$ cat src/rtl/sram_bist_if.sv
// Handshake and SRAM port bundle between the BIST engine and its surroundings.
interface sram_bist_if;
  localparam int unsigned AW = 4;
  localparam int unsigned DW = 4;
  localparam int unsigned CW = 4;

  logic          start;
  logic          busy;
  logic          done;
  logic          pass;
  logic [CW-1:0] err_count;
  logic [AW-1:0] fail_addr;
  logic [DW-1:0] fail_data;
  logic          mem_we;
  logic [AW-1:0] mem_addr;
  logic [DW-1:0] mem_wdata;
  logic [DW-1:0] mem_rdata;

  // BIST engine side
  modport master (
    input  start, mem_rdata,
    output busy, done, pass, err_count, fail_addr, fail_data,
           mem_we, mem_addr, mem_wdata
  );

  // Controller / SRAM side
  modport slave (
    output start, mem_rdata,
    input  busy, done, pass, err_count, fail_addr, fail_data,
           mem_we, mem_addr, mem_wdata
  );
endinterface

$ cat src/rtl/sram_bist.sv
// Two-background SRAM BIST: ascending write/read-check of PAT, then
// descending write/read-check of ~PAT, with saturating error count and
// first-failure capture.
module sram_bist #(
  parameter int unsigned DEPTH = 10,
  parameter logic [3:0]  PAT   = 4'hA
) (
  input  logic         clk,
  input  logic         rst_n,
  sram_bist_if.master  bif
);

  localparam int unsigned AW = 4;
  localparam int unsigned CW = 4;
  localparam logic [AW-1:0] LAST_ADDR = AW'(DEPTH - 1);
  localparam logic [CW-1:0] ERR_MAX   = '1;
  localparam logic [3:0]    PAT_N     = ~PAT;

  typedef enum logic [2:0] {
    IDLE, WR_A, RDI_A, RDC_A, WR_B, RDI_B, RDC_B, DONE
  } state_t;

  state_t        state;
  logic [AW-1:0] addr;
  logic          mismatch_c;
  logic [CW-1:0] err_next_c;

  // Read-data check in the compare states and the saturated next error count
  always_comb begin
    mismatch_c = 1'b0;
    err_next_c = bif.err_count;
    if (state == RDC_A) begin
      mismatch_c = (bif.mem_rdata != PAT);
    end else if (state == RDC_B) begin
      mismatch_c = (bif.mem_rdata != PAT_N);
    end
    if (mismatch_c && (bif.err_count != ERR_MAX)) begin
      err_next_c = bif.err_count + CW'(1);
    end
  end

  // Sequencer with all outputs registered on the transition into each state
  always_ff @(posedge clk) begin
    if (!rst_n) begin
      state         <= IDLE;
      addr          <= '0;
      bif.busy      <= 1'b0;
      bif.done      <= 1'b0;
      bif.pass      <= 1'b0;
      bif.err_count <= '0;
      bif.fail_addr <= '0;
      bif.fail_data <= '0;
      bif.mem_we    <= 1'b0;
      bif.mem_addr  <= '0;
      bif.mem_wdata <= '0;
    end else begin
      bif.done <= 1'b0;

      if (mismatch_c) begin
        bif.err_count <= err_next_c;
        if (bif.err_count == '0) begin
          bif.fail_addr <= addr;
          bif.fail_data <= bif.mem_rdata;
        end
      end

      case (state)
        IDLE: begin
          if (bif.start) begin
            state         <= WR_A;
            addr          <= '0;
            bif.err_count <= '0;
            bif.fail_addr <= '0;
            bif.fail_data <= '0;
            bif.pass      <= 1'b0;
            bif.busy      <= 1'b1;
            bif.mem_we    <= 1'b1;
            bif.mem_addr  <= '0;
            bif.mem_wdata <= PAT;
          end
        end

        WR_A: begin
          if (addr == LAST_ADDR) begin
            state        <= RDI_A;
            addr         <= '0;
            bif.mem_we   <= 1'b0;
            bif.mem_addr <= '0;
          end else begin
            addr         <= addr + AW'(1);
            bif.mem_addr <= addr + AW'(1);
          end
        end

        RDI_A: state <= RDC_A;

        RDC_A: begin
          if (addr == LAST_ADDR) begin
            state         <= WR_B;
            addr          <= LAST_ADDR;
            bif.mem_we    <= 1'b1;
            bif.mem_addr  <= LAST_ADDR;
            bif.mem_wdata <= PAT_N;
          end else begin
            state        <= RDI_A;
            addr         <= addr + AW'(1);
            bif.mem_addr <= addr + AW'(1);
          end
        end

        WR_B: begin
          if (addr == '0) begin
            state        <= RDI_B;
            addr         <= LAST_ADDR;
            bif.mem_we   <= 1'b0;
            bif.mem_addr <= LAST_ADDR;
          end else begin
            addr         <= addr - AW'(1);
            bif.mem_addr <= addr - AW'(1);
          end
        end

        RDI_B: state <= RDC_B;

        RDC_B: begin
          if (addr == '0) begin
            state        <= DONE;
            bif.busy     <= 1'b0;
            bif.done     <= 1'b1;
            bif.pass     <= (err_next_c == '0);
            bif.mem_addr <= '0;
          end else begin
            state        <= RDI_B;
            addr         <= addr - AW'(1);
            bif.mem_addr <= addr - AW'(1);
          end
        end

        DONE: state <= IDLE;

        default: state <= IDLE;
      endcase
    end
  end

endmodule

$ cat src/flat_wrapper.sv
// flat-port wrapper written by rule: the top's interface ports become plain ports
module sram_bist_flat 
#(
  parameter int unsigned DEPTH = 10,
  parameter logic [3:0]  PAT   = 4'hA
)
  (clk, rst_n, bif_start, bif_mem_rdata, bif_busy, bif_done, bif_pass, bif_err_count, bif_fail_addr, bif_fail_data, bif_mem_we, bif_mem_addr, bif_mem_wdata);
  sram_bist_if bif_i ();
  input  logic clk;
  input  logic rst_n;
  input wire logic [$bits(bif_i.start)-1:0] bif_start;
  input wire logic [$bits(bif_i.mem_rdata)-1:0] bif_mem_rdata;
  output wire logic [$bits(bif_i.busy)-1:0] bif_busy;
  output wire logic [$bits(bif_i.done)-1:0] bif_done;
  output wire logic [$bits(bif_i.pass)-1:0] bif_pass;
  output wire logic [$bits(bif_i.err_count)-1:0] bif_err_count;
  output wire logic [$bits(bif_i.fail_addr)-1:0] bif_fail_addr;
  output wire logic [$bits(bif_i.fail_data)-1:0] bif_fail_data;
  output wire logic [$bits(bif_i.mem_we)-1:0] bif_mem_we;
  output wire logic [$bits(bif_i.mem_addr)-1:0] bif_mem_addr;
  output wire logic [$bits(bif_i.mem_wdata)-1:0] bif_mem_wdata;
  assign bif_i.start = bif_start;
  assign bif_i.mem_rdata = bif_mem_rdata;
  assign bif_busy = bif_i.busy;
  assign bif_done = bif_i.done;
  assign bif_pass = bif_i.pass;
  assign bif_err_count = bif_i.err_count;
  assign bif_fail_addr = bif_i.fail_addr;
  assign bif_fail_data = bif_i.fail_data;
  assign bif_mem_we = bif_i.mem_we;
  assign bif_mem_addr = bif_i.mem_addr;
  assign bif_mem_wdata = bif_i.mem_wdata;
  sram_bist #(.DEPTH(DEPTH), .PAT(PAT)) u_core (.clk(clk), .rst_n(rst_n), .bif(bif_i));
endmodule
$ cat config.mk
export PLATFORM = asap7
export DESIGN_NAME = sram_bist_flat
export DESIGN_NICKNAME = d
export VERILOG_FILES = /design/src/rtl/sram_bist_if.sv /design/src/rtl/sram_bist.sv /design/src/flat_wrapper.sv
export SDC_FILE = /design/constraint.sdc
export NUM_CORES = 1
export LEC_CHECK = 0
export BUFFER_PORTS_ARGS = -buffer_cell BUFx4_ASAP7_75t_R
export CORE_ASPECT_RATIO = 2
export CORE_MARGIN = 1
export CORE_UTILIZATION = 50
export CORNER = TC
export DETAILED_ROUTE_END_ITERATION = 8
export HOLD_SLACK_MARGIN = 3.0
export PLACE_DENSITY = 0.73
export REMOVE_ABC_BUFFERS = 1
export SLEW_MARGIN = 20
export SYNTH_ARGS = -nofsm -noshare
export SYNTH_HDL_FRONTEND = slang
export SYNTH_SLANG_ARGS = --single-unit
$ cat constraint.sdc
# times in ps, capacitances in fF
create_clock -name clk -period 583 [get_ports clk]
set_input_delay 58.3 -clock clk [delete_from_list [all_inputs] [get_ports clk]]
set_output_delay 58.3 -clock clk [all_outputs]
set_load 10 [all_outputs]
==> summary.md, run 1 <==
| Metric | Value |
|---|---|
| # setup viols final | 0 |
| Compound-Gate Fraction of Synth Area | 23.5% |
| Most frequent cell after synthesis | INVx1 |
| Global placement routability congestion | 0.528 |
| Hold depth | 2 |
| Main synth FF type | DFFHQNx1 |
| Post-route DRC | 0 |
| Core Box Area | 48.3 µm² |
| P_leak | 28.7 nW |
| Slew HR | 64.9% |
| Die X | 7.03 µm |
| Clock Sinks | 29 |
| Critical path arrival | 357 ps |
| 1st-iter DRT viols | 83 |
| Setup Crit Path Kind | flop to flop |
| TritonCTS clock tree | done |
| Clock root buffer master | BUFx2 |
| Antenna diodes | 0 |
| Die footprint | 84.7 µm² |
| WL final | 476 µm |
| Final core utilization | 61.1% |
| Setup crit end kind | flop |
| Layout Nets | 240 |
| First-pass DRT Iterations | 2 |
| Net Sw Frac | 37.5% |
| Post-synthesis xor/xnor area fraction | 2.54% |
| Die Y | 12.1 µm |
| Count of max-cap constraint violations | 0 |
| Avg WL per Cell | 1.56 µm |
| Antenna-violating nets left | 0 |
| Slew Limit Fails | 0 |
| CTS clk-pin slew, worst paths | 28 ps |
| Via density | 6.06 |
| Fin crit period | 311 ps |
| Net switching power | 0.0678 mW |
| DP HPWL | 367 µm |
| Critical path launch point type | flop |
| Most frequent cells after synthesis | INVx1, DFFHQNx1, OA211x2 |
| Worst reg2reg path endpoint | u_core.bif.fail_data[0]$_SDFF_PN0_ |
| Worst R2R Start | u_core.state[2]$_SDFFE_PN0P_ |
| Vias | 1,848 |
| Area share of fa/ha/maj cells after synthesis | 0% |
| Mapped Cells | 211 |
| Largest family of logic cells by synthesized area | simple AND/OR/NAND/NOR gates |
| Crit path max fanout | 16 |
| First-pass GRT wire length | 805 µm |
| RSZ-0062 raised after global routing | false |
| Ratio of cells with drive above 1 in the final layout | 40.3% |
| Sequential power share | 41.7% |
| Hold endpoint | u_core.bif.mem_addr[3]$_SDFFE_PN0P_ |
| Worst reg2reg setup slack | 272 ps |
| Clk pwr share | 18.4% |
| Skew-Pair Late Insertion Delay | 49 ps |
| Synthesis Warnings | 1 |
| Hold Buf Count CTS | 0 |
| # IOs | 31 |
| Clock Skew | 3.77 ps |
| Overflow left after global routing | 0 |
| Total setup buffers inserted after CTS | 0 |
| Simple-Gate Fraction of Synth Area | 28.7% |
| Max IR drop VDD | 2.22 mV |
| Initial Util | 52.4% |
| Vias in the first global route | 1,768 |
| H-tree depth | 2 |
| Top cells by area, synth | DFFHQNx1, OA211x2, AND2x2 |
| I/O Buffers | 30 |
| Hold WC Path Type | input pin to flop |
| Post-CTS sizing | 0 |
| Worst-margin pin slew | 112 ps |
| Mapped cell area | 25.3 µm² |
| Largest net degree at the start of global routing | 19 |
| # rows | 36 |
| Max Clock Freq | 3.21 GHz |
| Avg Cell Area, Syn | 0.120 µm² |
| Hold_sp | rst_n |
| Share of power burned in combinational logic | 40.0% |
| Pwr Density | 6120 nW/µm² |
| Post-synth cell types | 29 |
| CTS buffer count | 5 |
| Status | finished, final reports clean |
| Internal power | 0.113 mW |
| TNS Setup | 0 ps |
| Cell count of the worst reg-to-reg path | 5 |
| Synth area leader | DFFHQNx1 |
| WP data required | 629 ps |
| Total Routing Usage GR | 7.21% |
| Post-synth ARST share | 0% |
| Seq/Total Area, Yosys | 33.4% |
| Final Hold Fails | 0 |
| Synthesized flop and latch total | 29 |
| Area Overhead vs Synth | 16.7% |
| Crit share post-route | 53.4% |
| Maximum clock path buffer count | 2 |
| Synth top area share | 33.4% |
-- through the flow --
| stage | area (µm²) | hold slack (ps) | setup slack, ps | cells | power (mW) |
|---|---|---|---|---|---|
| finish | 29.5 | 44.5 | 272 | 305 | 0.181 |
| global route | 29.5 | 40.8 | 256 | 305 | 0.186 |
| CTS | 29.5 | 43.4 | 274 | 305 | 0.181 |
| detailed placement | 28.9 | 59.2 | 279 | 298 | 0.150 |
| global placement | 28.9 | 58.3 | 284 | 298 | 0.150 |
| floorplan | 23.8 | 56.4 | 300 | 196 | 0.136 |
-- power by group through the flow --
| stage | Clock (mW) | Sequential (mW) | Combinational [mW] |
|---|---|---|---|
| 6_report | 0.0332 | 0.0752 | 0.0721 |
| 3_3_place_gp | 0 | 0.0777 | 0.0720 |
| 4_1_cts | 0.0338 | 0.0752 | 0.0723 |
| 2_1_floorplan | 0 | 0.0767 | 0.0591 |
| 3_5_place_dp | 0 | 0.0779 | 0.0722 |
| 5_1_grt | 0.0356 | 0.0757 | 0.0750 |
-- final cells by class --
type                            count  area (µm²)
Clock buffer                        7       0.554
Sequential cell                    29        8.46
Fill cell                         280        18.8
Inverter                           34        1.49
Multi-Input combinational cell    133        13.8
Tap cell                           72        2.10
Timing Repair Buffer               30        3.06
-- per-layer routing --
layer  routed length (µm)  global-route usage [%]  vias up
M1                      -                       -      756
M2                    160                    13.3      992
M3                    275                    16.9       77
M4                     23                    1.92       23
M5                     16                    2.28        0
M6                      0                       0        0
M7                      0                       0        -
-- kinds of logic (layout without fill, tap and decap cells) --
kind of cell	count (synthesis)	in the layout
simple gates	78	78
compound gates	51	51
buf+inv	49	71
flops	29	29
xor+xnor	4	4
-- layout by cell type (no fill, tap or decap), types with 3 or more instances in the layout --
cell | Yosys | routed
AND2x2 | 17 | 17
AND3x1 | 11 | 11
AND4x1 | 3 | 3
AND4x2 | 3 | 3
AO21x1 | 11 | 11
AOI211x1 | 5 | 5
BUFx2 | 5 | 6
BUFx4 | 0 | 30
DFFHQNx1 | 29 | 29
INVx1 | 34 | 34
NAND2x1 | 12 | 12
NOR2x1 | 5 | 5
OA211x2 | 19 | 19
OA21x2 | 6 | 6
OAI21x1 | 5 | 5
OR3x1 | 17 | 17
OR4x1 | 3 | 3
-- worst max-delay path by stage --
stage	slack (ps)	cells after the start	to	start
after floorplan	300	5	u_core.bif.err_count[2]$_SDFF_PN0_	u_core.state[2]$_SDFFE_PN0P_
after global placement	284	5	u_core.bif.fail_addr[2]$_SDFF_PN0_	u_core.state[2]$_SDFFE_PN0P_
after detailed placement	279	5	u_core.bif.fail_addr[3]$_SDFF_PN0_	u_core.state[2]$_SDFFE_PN0P_
after CTS	274	5	u_core.bif.fail_data[3]$_SDFF_PN0_	u_core.state[2]$_SDFFE_PN0P_
after global routing	256	5	u_core.bif.fail_addr[3]$_SDFF_PN0_	u_core.state[2]$_SDFFE_PN0P_
final	272	5	u_core.bif.fail_data[0]$_SDFF_PN0_	u_core.state[2]$_SDFFE_PN0P_
-- registers in the layout (all words and copies together) (netlist names) --
| signal | count |
|---|---|
| u_core.bif.fail_data | 4 |
| u_core.bif.fail_addr | 4 |
| u_core.bif.pass | 1 |
| u_core.bif.mem_wdata | 2 |
| u_core.state | 3 |
| u_core.bif.done | 1 |
| u_core.bif.err_count | 4 |
| u_core.addr | 4 |
| u_core.bif.mem_we | 1 |
| u_core.bif.busy | 1 |
| u_core.bif.mem_addr | 4 |
-- worst max-delay path: stages, from the launching register on --
cell and delay, ps:
DFFHQNx1 84, INVx1 33, AND2x2 35, AND3x1 73, OAI21x1 47, AO21x1 34
No activity file was read; power rests on OpenSTA's default activity.
==> run 2, diff against run 1 <==
ABC_AREA = 1   (was default)
PLACE_DENSITY = 0.76   (was 0.73)
clock period = 270 ps   (was 583 ps; I/O delays follow)
==> run 2 against run 1 <==
Effect of this change:
- power up 100%
- maximum frequency increased by 21%
- cell count up 2.6%
- first-iteration DRC count shrank 61%
- clock power increased by 110%
- wire length shrank 12%
- non-clock buffer count grew 9
- highest routed layer unchanged
==> summary.md, run 2 <==
| Metric | Value |
|---|---|
| Pre-CTS WS | 8.88 ps (-270 ps) |
| WP data required | 309 ps (-320 ps) |
| CTS clk-pin slew, worst paths | 27 ps (about the same) |
| Seq/Total Area, Yosys | 34.0% (+0.53 points) |
| Critical Path, Cell by Cell | INVx4 > NOR2x1 > NOR2x2 > INVx2 > NOR2x2 > NOR2x2 > INVx3 > AO21x1 > AND2x4 |
| Final WS setup | 13.4 ps (-259 ps) |
| Area Overhead vs Synth | 22.1% |
| Avg WL per Cell | 1.35 µm (-14%) |
| Largest net degree at the start of global routing | 17 (-2) |
| Family with the most delay on the worst path | simple AND/OR/NAND/NOR gates |
| Most frequent cells in the layout | INVx1, BUFx4, DFFHQNx1 |
| Multi-input combinational cell area | 13.3 µm² (-3.8%) |
| # fillers | 292 (+4.3%) |
| Crit share post-route | 95.0% (+42 points) |
| Global placement routability congestion | 0.511 (-3.1%) |
| Cell count of the worst reg-to-reg path | 9 (+4) |
| Final Hold Fails | 0 (unchanged) |
| Most frequent cells after synthesis | INVx1, DFFHQNx1, NAND2x1 |
| Min Hold Slack | 11.2 ps (-33.3 ps) |
| Slew HR | 77.0% (+12 points) |
| Most common cell after layout, fill and taps aside | INVx1 |
| Worst reg2reg path endpoint | u_core.addr[2]$_SDFFE_PN0P_ |
| Count of max-cap constraint violations | 0 (unchanged) |
| # rows | 36 (unchanged) |
| Skew-Pair Late Insertion Delay | 49 ps (about the same) |
| First-pass GRT wire length | 725 µm (-9.9%) |
| TritonCTS clock tree | done |
| Vias | 1,648 (-11%) |
| Crit path max fanout | 4 (-12) |
| Die footprint | 83.7 µm² (-1.2%) |
| Antenna-violating nets left | 0 (unchanged) |
| Clock Skew | 3.44 ps (-0.327 ps) |
| # IOs | 31 (unchanged) |
| Slowest CP cell | DFFHQNx2 |
| CTS buffer count | 5 (unchanged) |
| Synthesized flop and latch total | 29 (unchanged) |
| Most frequent cell after synthesis | INVx1 |
| Max IR drop VDD | 3.69 mV (+66%) |
| WL final | 421 µm (-12%) |
| Hold WC Path Type | input pin to flop |
| Hold depth | 2 (unchanged) |
| Core Box Area | 47.8 µm² (-1.1%) |
| Hold endpoint | u_core.state[2]$_SDFFE_PN0P_ |
| Via density | 5.27 (-13%) |
| Overflow left after global routing | 0 (unchanged) |
| Post-route DRC | 0 (unchanged) |
| Most used cell, CP | NOR2x2 |
| Synth area leader | DFFHQNx1 |
| Post-synth cell types | 31 (+6.9%) |
| H-tree depth | 2 (unchanged) |
| P_leak | 30.7 nW (+6.8%) |
| First-pass DRT Iterations | 3 (+1) |
| Die Y | 12.0 µm (-0.66%) |
| Ratio of cells with drive above 1 in the final layout | 41.1% (+0.74 points) |
| Critical path launch point type | flop |
| Clock Sinks | 29 (unchanged) |
| Worst path max stage delay | 82 ps (-2 ps) |
| Synth top area share | 34.0% (+0.53 points) |
| Max Clock Freq | 3.90 GHz (+21%) |
| Hold_sp | rst_n |
| Antenna diodes | 0 (unchanged) |
| WP buf/inv | 3 (+2) |
| Post-synth ARST share | 0% (unchanged) |
| Worst-margin pin slew | 73.5 ps (-39.0 ps) |
| Layout Nets | 248 (+3.3%) |
| Setup Crit Path Kind | flop to flop |
| Mapped Cells | 203 (-3.8%) |
| Status | finished, final reports clean |
| TNS Setup | 0 ps (unchanged) |
| Worst R2R Start | u_core.state[2]$_SDFFE_PN0P_ |
| # setup viols final | 0 (unchanged) |
| Avg Cell Area, Syn | 0.123 µm² (+2.3%) |
| Clock root buffer master | BUFx2 |
| Total Routing Usage GR | 6.58% (-0.63 points) |
| Top cells by area, synth | DFFHQNx1, NAND2x1, INVx1 |
| Fin crit period | 257 ps (-54.5 ps) |
| Initial Util | 52.1% (-0.25 points) |
| Main synth FF type | DFFHQNx1 |
| I/O Buffers | 30 (unchanged) |
| Synthesis Warnings | 1 (unchanged) |
| RSZ-0062 raised after global routing | false |
| Pwr Density | 12,200 nW/µm² (+99%) |
| Sequential cell area | 8.47 µm² (+0.17%) |
| DP HPWL | 354 µm (-3.4%) |
| Worst reg2reg setup slack | 13 ps (-259 ps) |
| 1st-iter DRT viols | 32 (-61%) |
| Critical path arrival | 295 ps (-62 ps) |
| Slew Limit Fails | 0 (unchanged) |
| Mapped cell area | 24.9 µm² (-1.6%) |
| Vias in the first global route | 1,731 (-2.1%) |
| Maximum clock path buffer count | 2 (unchanged) |
| Setup crit end kind | flop |
| Die X | 6.99 µm (-0.57%) |
==> run 2: cell types whose count changed after synthesis, sizes merged, moves of 7 or more <==
| cell | delta |
|---|---|
| BUF | -7 |
| OA211 | -9 |
| INV | +7 |
| NAND2 | +17 |
| AND3 | -7 |
| NOR2 | +16 |
| OR3 | -15 |
| AOI21 | +8 |
==> run 2: logic make-up after synthesis <==
kind of cell,after synthesis,share of synthesized area (%)
compound gates,45,20.0
xor+xnor,4,2.58
simple gates,76,30.9
flops,29,34.0
buf+inv,49,12.5
==> run 2: worst max-delay path by stage <==
stage | depth (start not counted) | start | end
floorplan | 4 | u_core.state[0]$_SDFFE_PN0P_ | u_core.bif.fail_addr[0]$_SDFF_PN0_
global placement | 6 | u_core.addr[0]$_SDFFE_PN0P_ | u_core.state[1]$_SDFFE_PN0P_
detailed placement | 9 | u_core.state[2]$_SDFFE_PN0P_ | u_core.bif.pass$_SDFFE_PN0P_
CTS | 9 | u_core.state[2]$_SDFFE_PN0P_ | u_core.addr[2]$_SDFFE_PN0P_
global route | 9 | u_core.state[2]$_SDFFE_PN0P_ | u_core.bif.pass$_SDFFE_PN0P_
finish | 9 | u_core.state[2]$_SDFFE_PN0P_ | u_core.addr[2]$_SDFFE_PN0P_
==> run 2: report_power, final <==
| group | switching (mW) | internal, mW |
|---|---|---|
| combinational | 0.0922 | 0.0568 |
| sequential | 0.00713 | 0.142 |
| clock | 0.0421 | 0.0292 |
| total | 0.141 | 0.228 |
==> run 2: through the flow <==
stage	utilization, %	std cells	power (mW)	area, µm²
floorplan	-	195	0.270	23.8
global placement	62.5	306	0.304	29.8
detailed placement	62.5	306	0.304	29.8
CTS	63.6	313	0.372	30.4
global route	63.6	313	0.382	30.4
finish	63.6	313	0.370	30.4
==> run 2: final cells by class <==
cell class | count | area share, %
Tap cell | 72 | 6.91
Sequential cell | 29 | 27.9
Inverter | 41 | 6.57
Multi-Input combinational cell | 125 | 43.8
Clock buffer | 7 | 1.82
Timing Repair Buffer | 39 | 13.0
==> run 2: routing by layer <==
layer,vias up,GRT usage (%),wire length [µm]
M7,-,0,0
M6,0,0,0
M5,0,2.61,15
M4,20,2.16,23
M3,63,16.0,252
M2,861,10.6,129
M1,704,-,-
==> run 2: repair_timing <==
item | CTS | global route
setup endpoints to repair | 0 | 1
hold buffers | 0 | 0
setup buffers | 0 | 0
gates resized for setup | 0 | 1
==> run 3, diff against run 2 <==
CORE_UTILIZATION = 51   (was 50)
PLACE_DENSITY = 0.73   (was 0.76)
==> run 3 against run 2 <==
Effect of this change:
- via count grew 0.79%
- clock power grew 29%
- flip-flop and latch count is the same
- non-clock buffer count shrank 1
- clock skew grew 0.36 ps
- final area grew 0.77%
- count of clock-buffer cells in the layout grew 1
- combinational power is essentially flat
- sequential power is essentially flat
- die area shrank 1.5%
- first-iteration DRC count shrank 38%
- utilization grew 1.2 points
- largest cell class unchanged
==> summary.md, run 3 (synthesized netlist as in run 2, its figures left out) <==
| Metric | Value |
|---|---|
| Status | finished, final reports clean |
| Crit share post-route | 96.4% (+1.4 points) |
| Worst path max stage delay | 82 ps (about the same) |
| TNS Setup | 0 ps (unchanged) |
| Placed cell count | 305 (-0.33%) |
| Global placement routability congestion | 0.525 (+2.7%) |
| Slowest CP cell | DFFHQNx2 |
| Ratio of cells with drive above 1 in the final layout | 41.9% (+0.83 points) |
| # IOs | 31 (unchanged) |
| Pwr Density | 12,700 nW/µm² (+4.3%) |
| Clock Skew | 3.80 ps (+0.358 ps) |
| Avg WL per Cell | 1.35 µm (unchanged) |
| First-pass DRT Iterations | 2 (-1) |
| P_leak | 31.0 nW (+1.2%) |
| Slew Limit Fails | 0 (unchanged) |
| Count of max-cap constraint violations | 0 (unchanged) |
| Critical Path, Cell by Cell | INVx4 > NOR2x1 > NAND2x1 > NOR2x1 > OAI21x1 > NAND3x1 > NOR2x1 > NAND2x1 > AOI21x1 |
| CTS clk-pin slew, worst paths | 29 ps (+2 ps) |
| Core Box Area | 47.2 µm² (-1.1%) |
| 1st-iter DRT viols | 20 (-38%) |
| Crit path max fanout | 4 (unchanged) |
| Slew HR | 75.6% (-1.4 points) |
| Max Clock Freq | 3.84 GHz (-1.5%) |
| Critical path arrival | 297 ps (+2 ps) |
| Most used cell, CP | NOR2x1 |
| Total Routing Usage GR | 6.73% (+0.15 points) |
| RSZ-0062 raised after global routing | true |
| TritonCTS clock tree | done |
| Die footprint | 82.4 µm² (-1.5%) |
| Most common cell after layout, fill and taps aside | INVx1 |
| Area Overhead vs Synth | 23.1% |
| Final instance area | 30.6 µm² (+0.77%) |
| Via density | 5.31 (+0.79%) |
| Die X | 6.94 µm (-0.70%) |
| Setup crit end kind | flop |
| Hold WC Path Type | input pin to flop |
| First-pass GRT wire length | 721 µm (-0.55%) |
| Placed cell area | 29.7 µm² (-0.29%) |
| I/O Buffers | 30 (unchanged) |
| Critical path launch point type | flop |
| # setup viols final | 0 (unchanged) |
| Antenna-violating nets left | 0 (unchanged) |
| Layout Nets | 247 (-0.40%) |
| H-tree depth | 2 (unchanged) |
| Die Y | 11.9 µm (-0.82%) |
| Skew-Pair Late Insertion Delay | 50 ps (about the same) |
| WP buf/inv | 1 (-2) |
| Antenna diodes | 0 (unchanged) |
| Clock Sinks | 29 (unchanged) |
| Vias | 1,661 (+0.79%) |
| Min Hold Slack | 8.75 ps (-2.45 ps) |
| Worst-margin pin slew | 78.1 ps (+4.58 ps) |
| Vias in the first global route | 1,722 (-0.52%) |
| Overflow left after global routing | 0 (unchanged) |
| Clock root buffer master | BUFx2 |
| Family with the most delay on the worst path | simple AND/OR/NAND/NOR gates |
| Largest net degree at the start of global routing | 17 (unchanged) |
| Fin crit period | 260 ps (+3.83 ps) |
| CTS buffer count | 5 (unchanged) |
| # fillers | 271 (-7.2%) |
| Final Hold Fails | 0 (unchanged) |
| Final cell count without fillers | 313 (unchanged) |
| DP HPWL | 340 µm (-4.0%) |
| Maximum clock path buffer count | 2 (unchanged) |
| Most frequent cells in the layout | INVx1, BUFx4, NAND2x1, DFFHQNx1, NOR2x1 |
| Max IR drop VDD | 5.88 mV (+59%) |
| Setup Crit Path Kind | flop to flop |
| WP data required | 307 ps (-2 ps) |
| Post-route DRC | 0 (unchanged) |
| # rows | 36 (unchanged) |
| Initial Util | 52.7% (+0.58 points) |
| WL final | 421 µm (unchanged) |
-- run 3: changes by cell type in the layout (fill, tap and decap cells not counted) --
cell      delta
NOR2x1       -1
DFFHQNx2     +1
BUFx10       +1
NOR2x2       +1
BUFx3        -1
BUFx4f       +1
BUFx2        -1
DFFHQNx1     -1
-- run 3: where the power goes --
part | switching [mW] | internal, mW | leakage (nW)
clock network | 0.0443 | 0.0476 | 0.921
logic | 0.0923 | 0.0550 | 23.6
registers | 0.00680 | 0.142 | 6.50
total | 0.143 | 0.245 | 31.0
-- run 3: final cells by class --
| class | instances | area (µm²) | share of cell area, % |
|---|---|---|---|
| clock buffer | 8 | 0.802 | 2.62 |
| timing repair buffer | 38 | 3.88 | 12.7 |
| tap | 72 | 2.10 | 6.85 |
| sequential | 29 | 8.49 | 27.7 |
| multi-input combinational | 125 | 13.4 | 43.6 |
| inverter | 41 | 2.00 | 6.52 |
-- run 3: worst reg2reg max path: stages, from the launching register on --
cell and delay (ps):
DFFHQNx2 82, INVx4 19, NOR2x1 27, NAND2x1 27
NOR2x1 18, OAI21x1 22, NAND3x1 14, NOR2x1 14
NAND2x1 11, AOI21x1 12
-- run 3: what timing repair did --
action                     in CTS  in global routing
resized for setup               0                  3
setup buffers                   0                  0
setup endpoints to repair       0                  4
hold buffers                    0                  0
-- run 3: worst paths after layout --
path	to	cells past startpoint	from	slack [ps]
max	u_core.bif.pass$_SDFFE_PN0P_	9	u_core.state[2]$_SDFFE_PN0P_	10
min	u_core.bif.mem_we$_SDFFE_PN0P_	3	rst_n	9
min reg2reg	u_core.bif.pass$_SDFFE_PN0P_	2	u_core.bif.pass$_SDFFE_PN0P_	67
max reg2reg	u_core.bif.pass$_SDFFE_PN0P_	9	u_core.state[2]$_SDFFE_PN0P_	10
-- run 3: per-stage QoR --
stage	util, %	setup slack (ps)	power [mW]
final	64.8	9.61	0.388
after global routing	64.8	-1.88	0.401
after floorplan	-	-17.0	0.270
after detailed placement	63.0	5.76	0.301
after global placement	63.0	12.5	0.300
after CTS	64.7	4.39	0.390
-- run 3: routing by layer --
layer,wire length [µm],GRT usage (%),vias to the layer above
M7,0,0,-
M5,17,2.83,0
M2,151,12.9,875
M1,-,-,703
M4,29,2.60,19
M6,0,0,0
M3,223,14.3,64
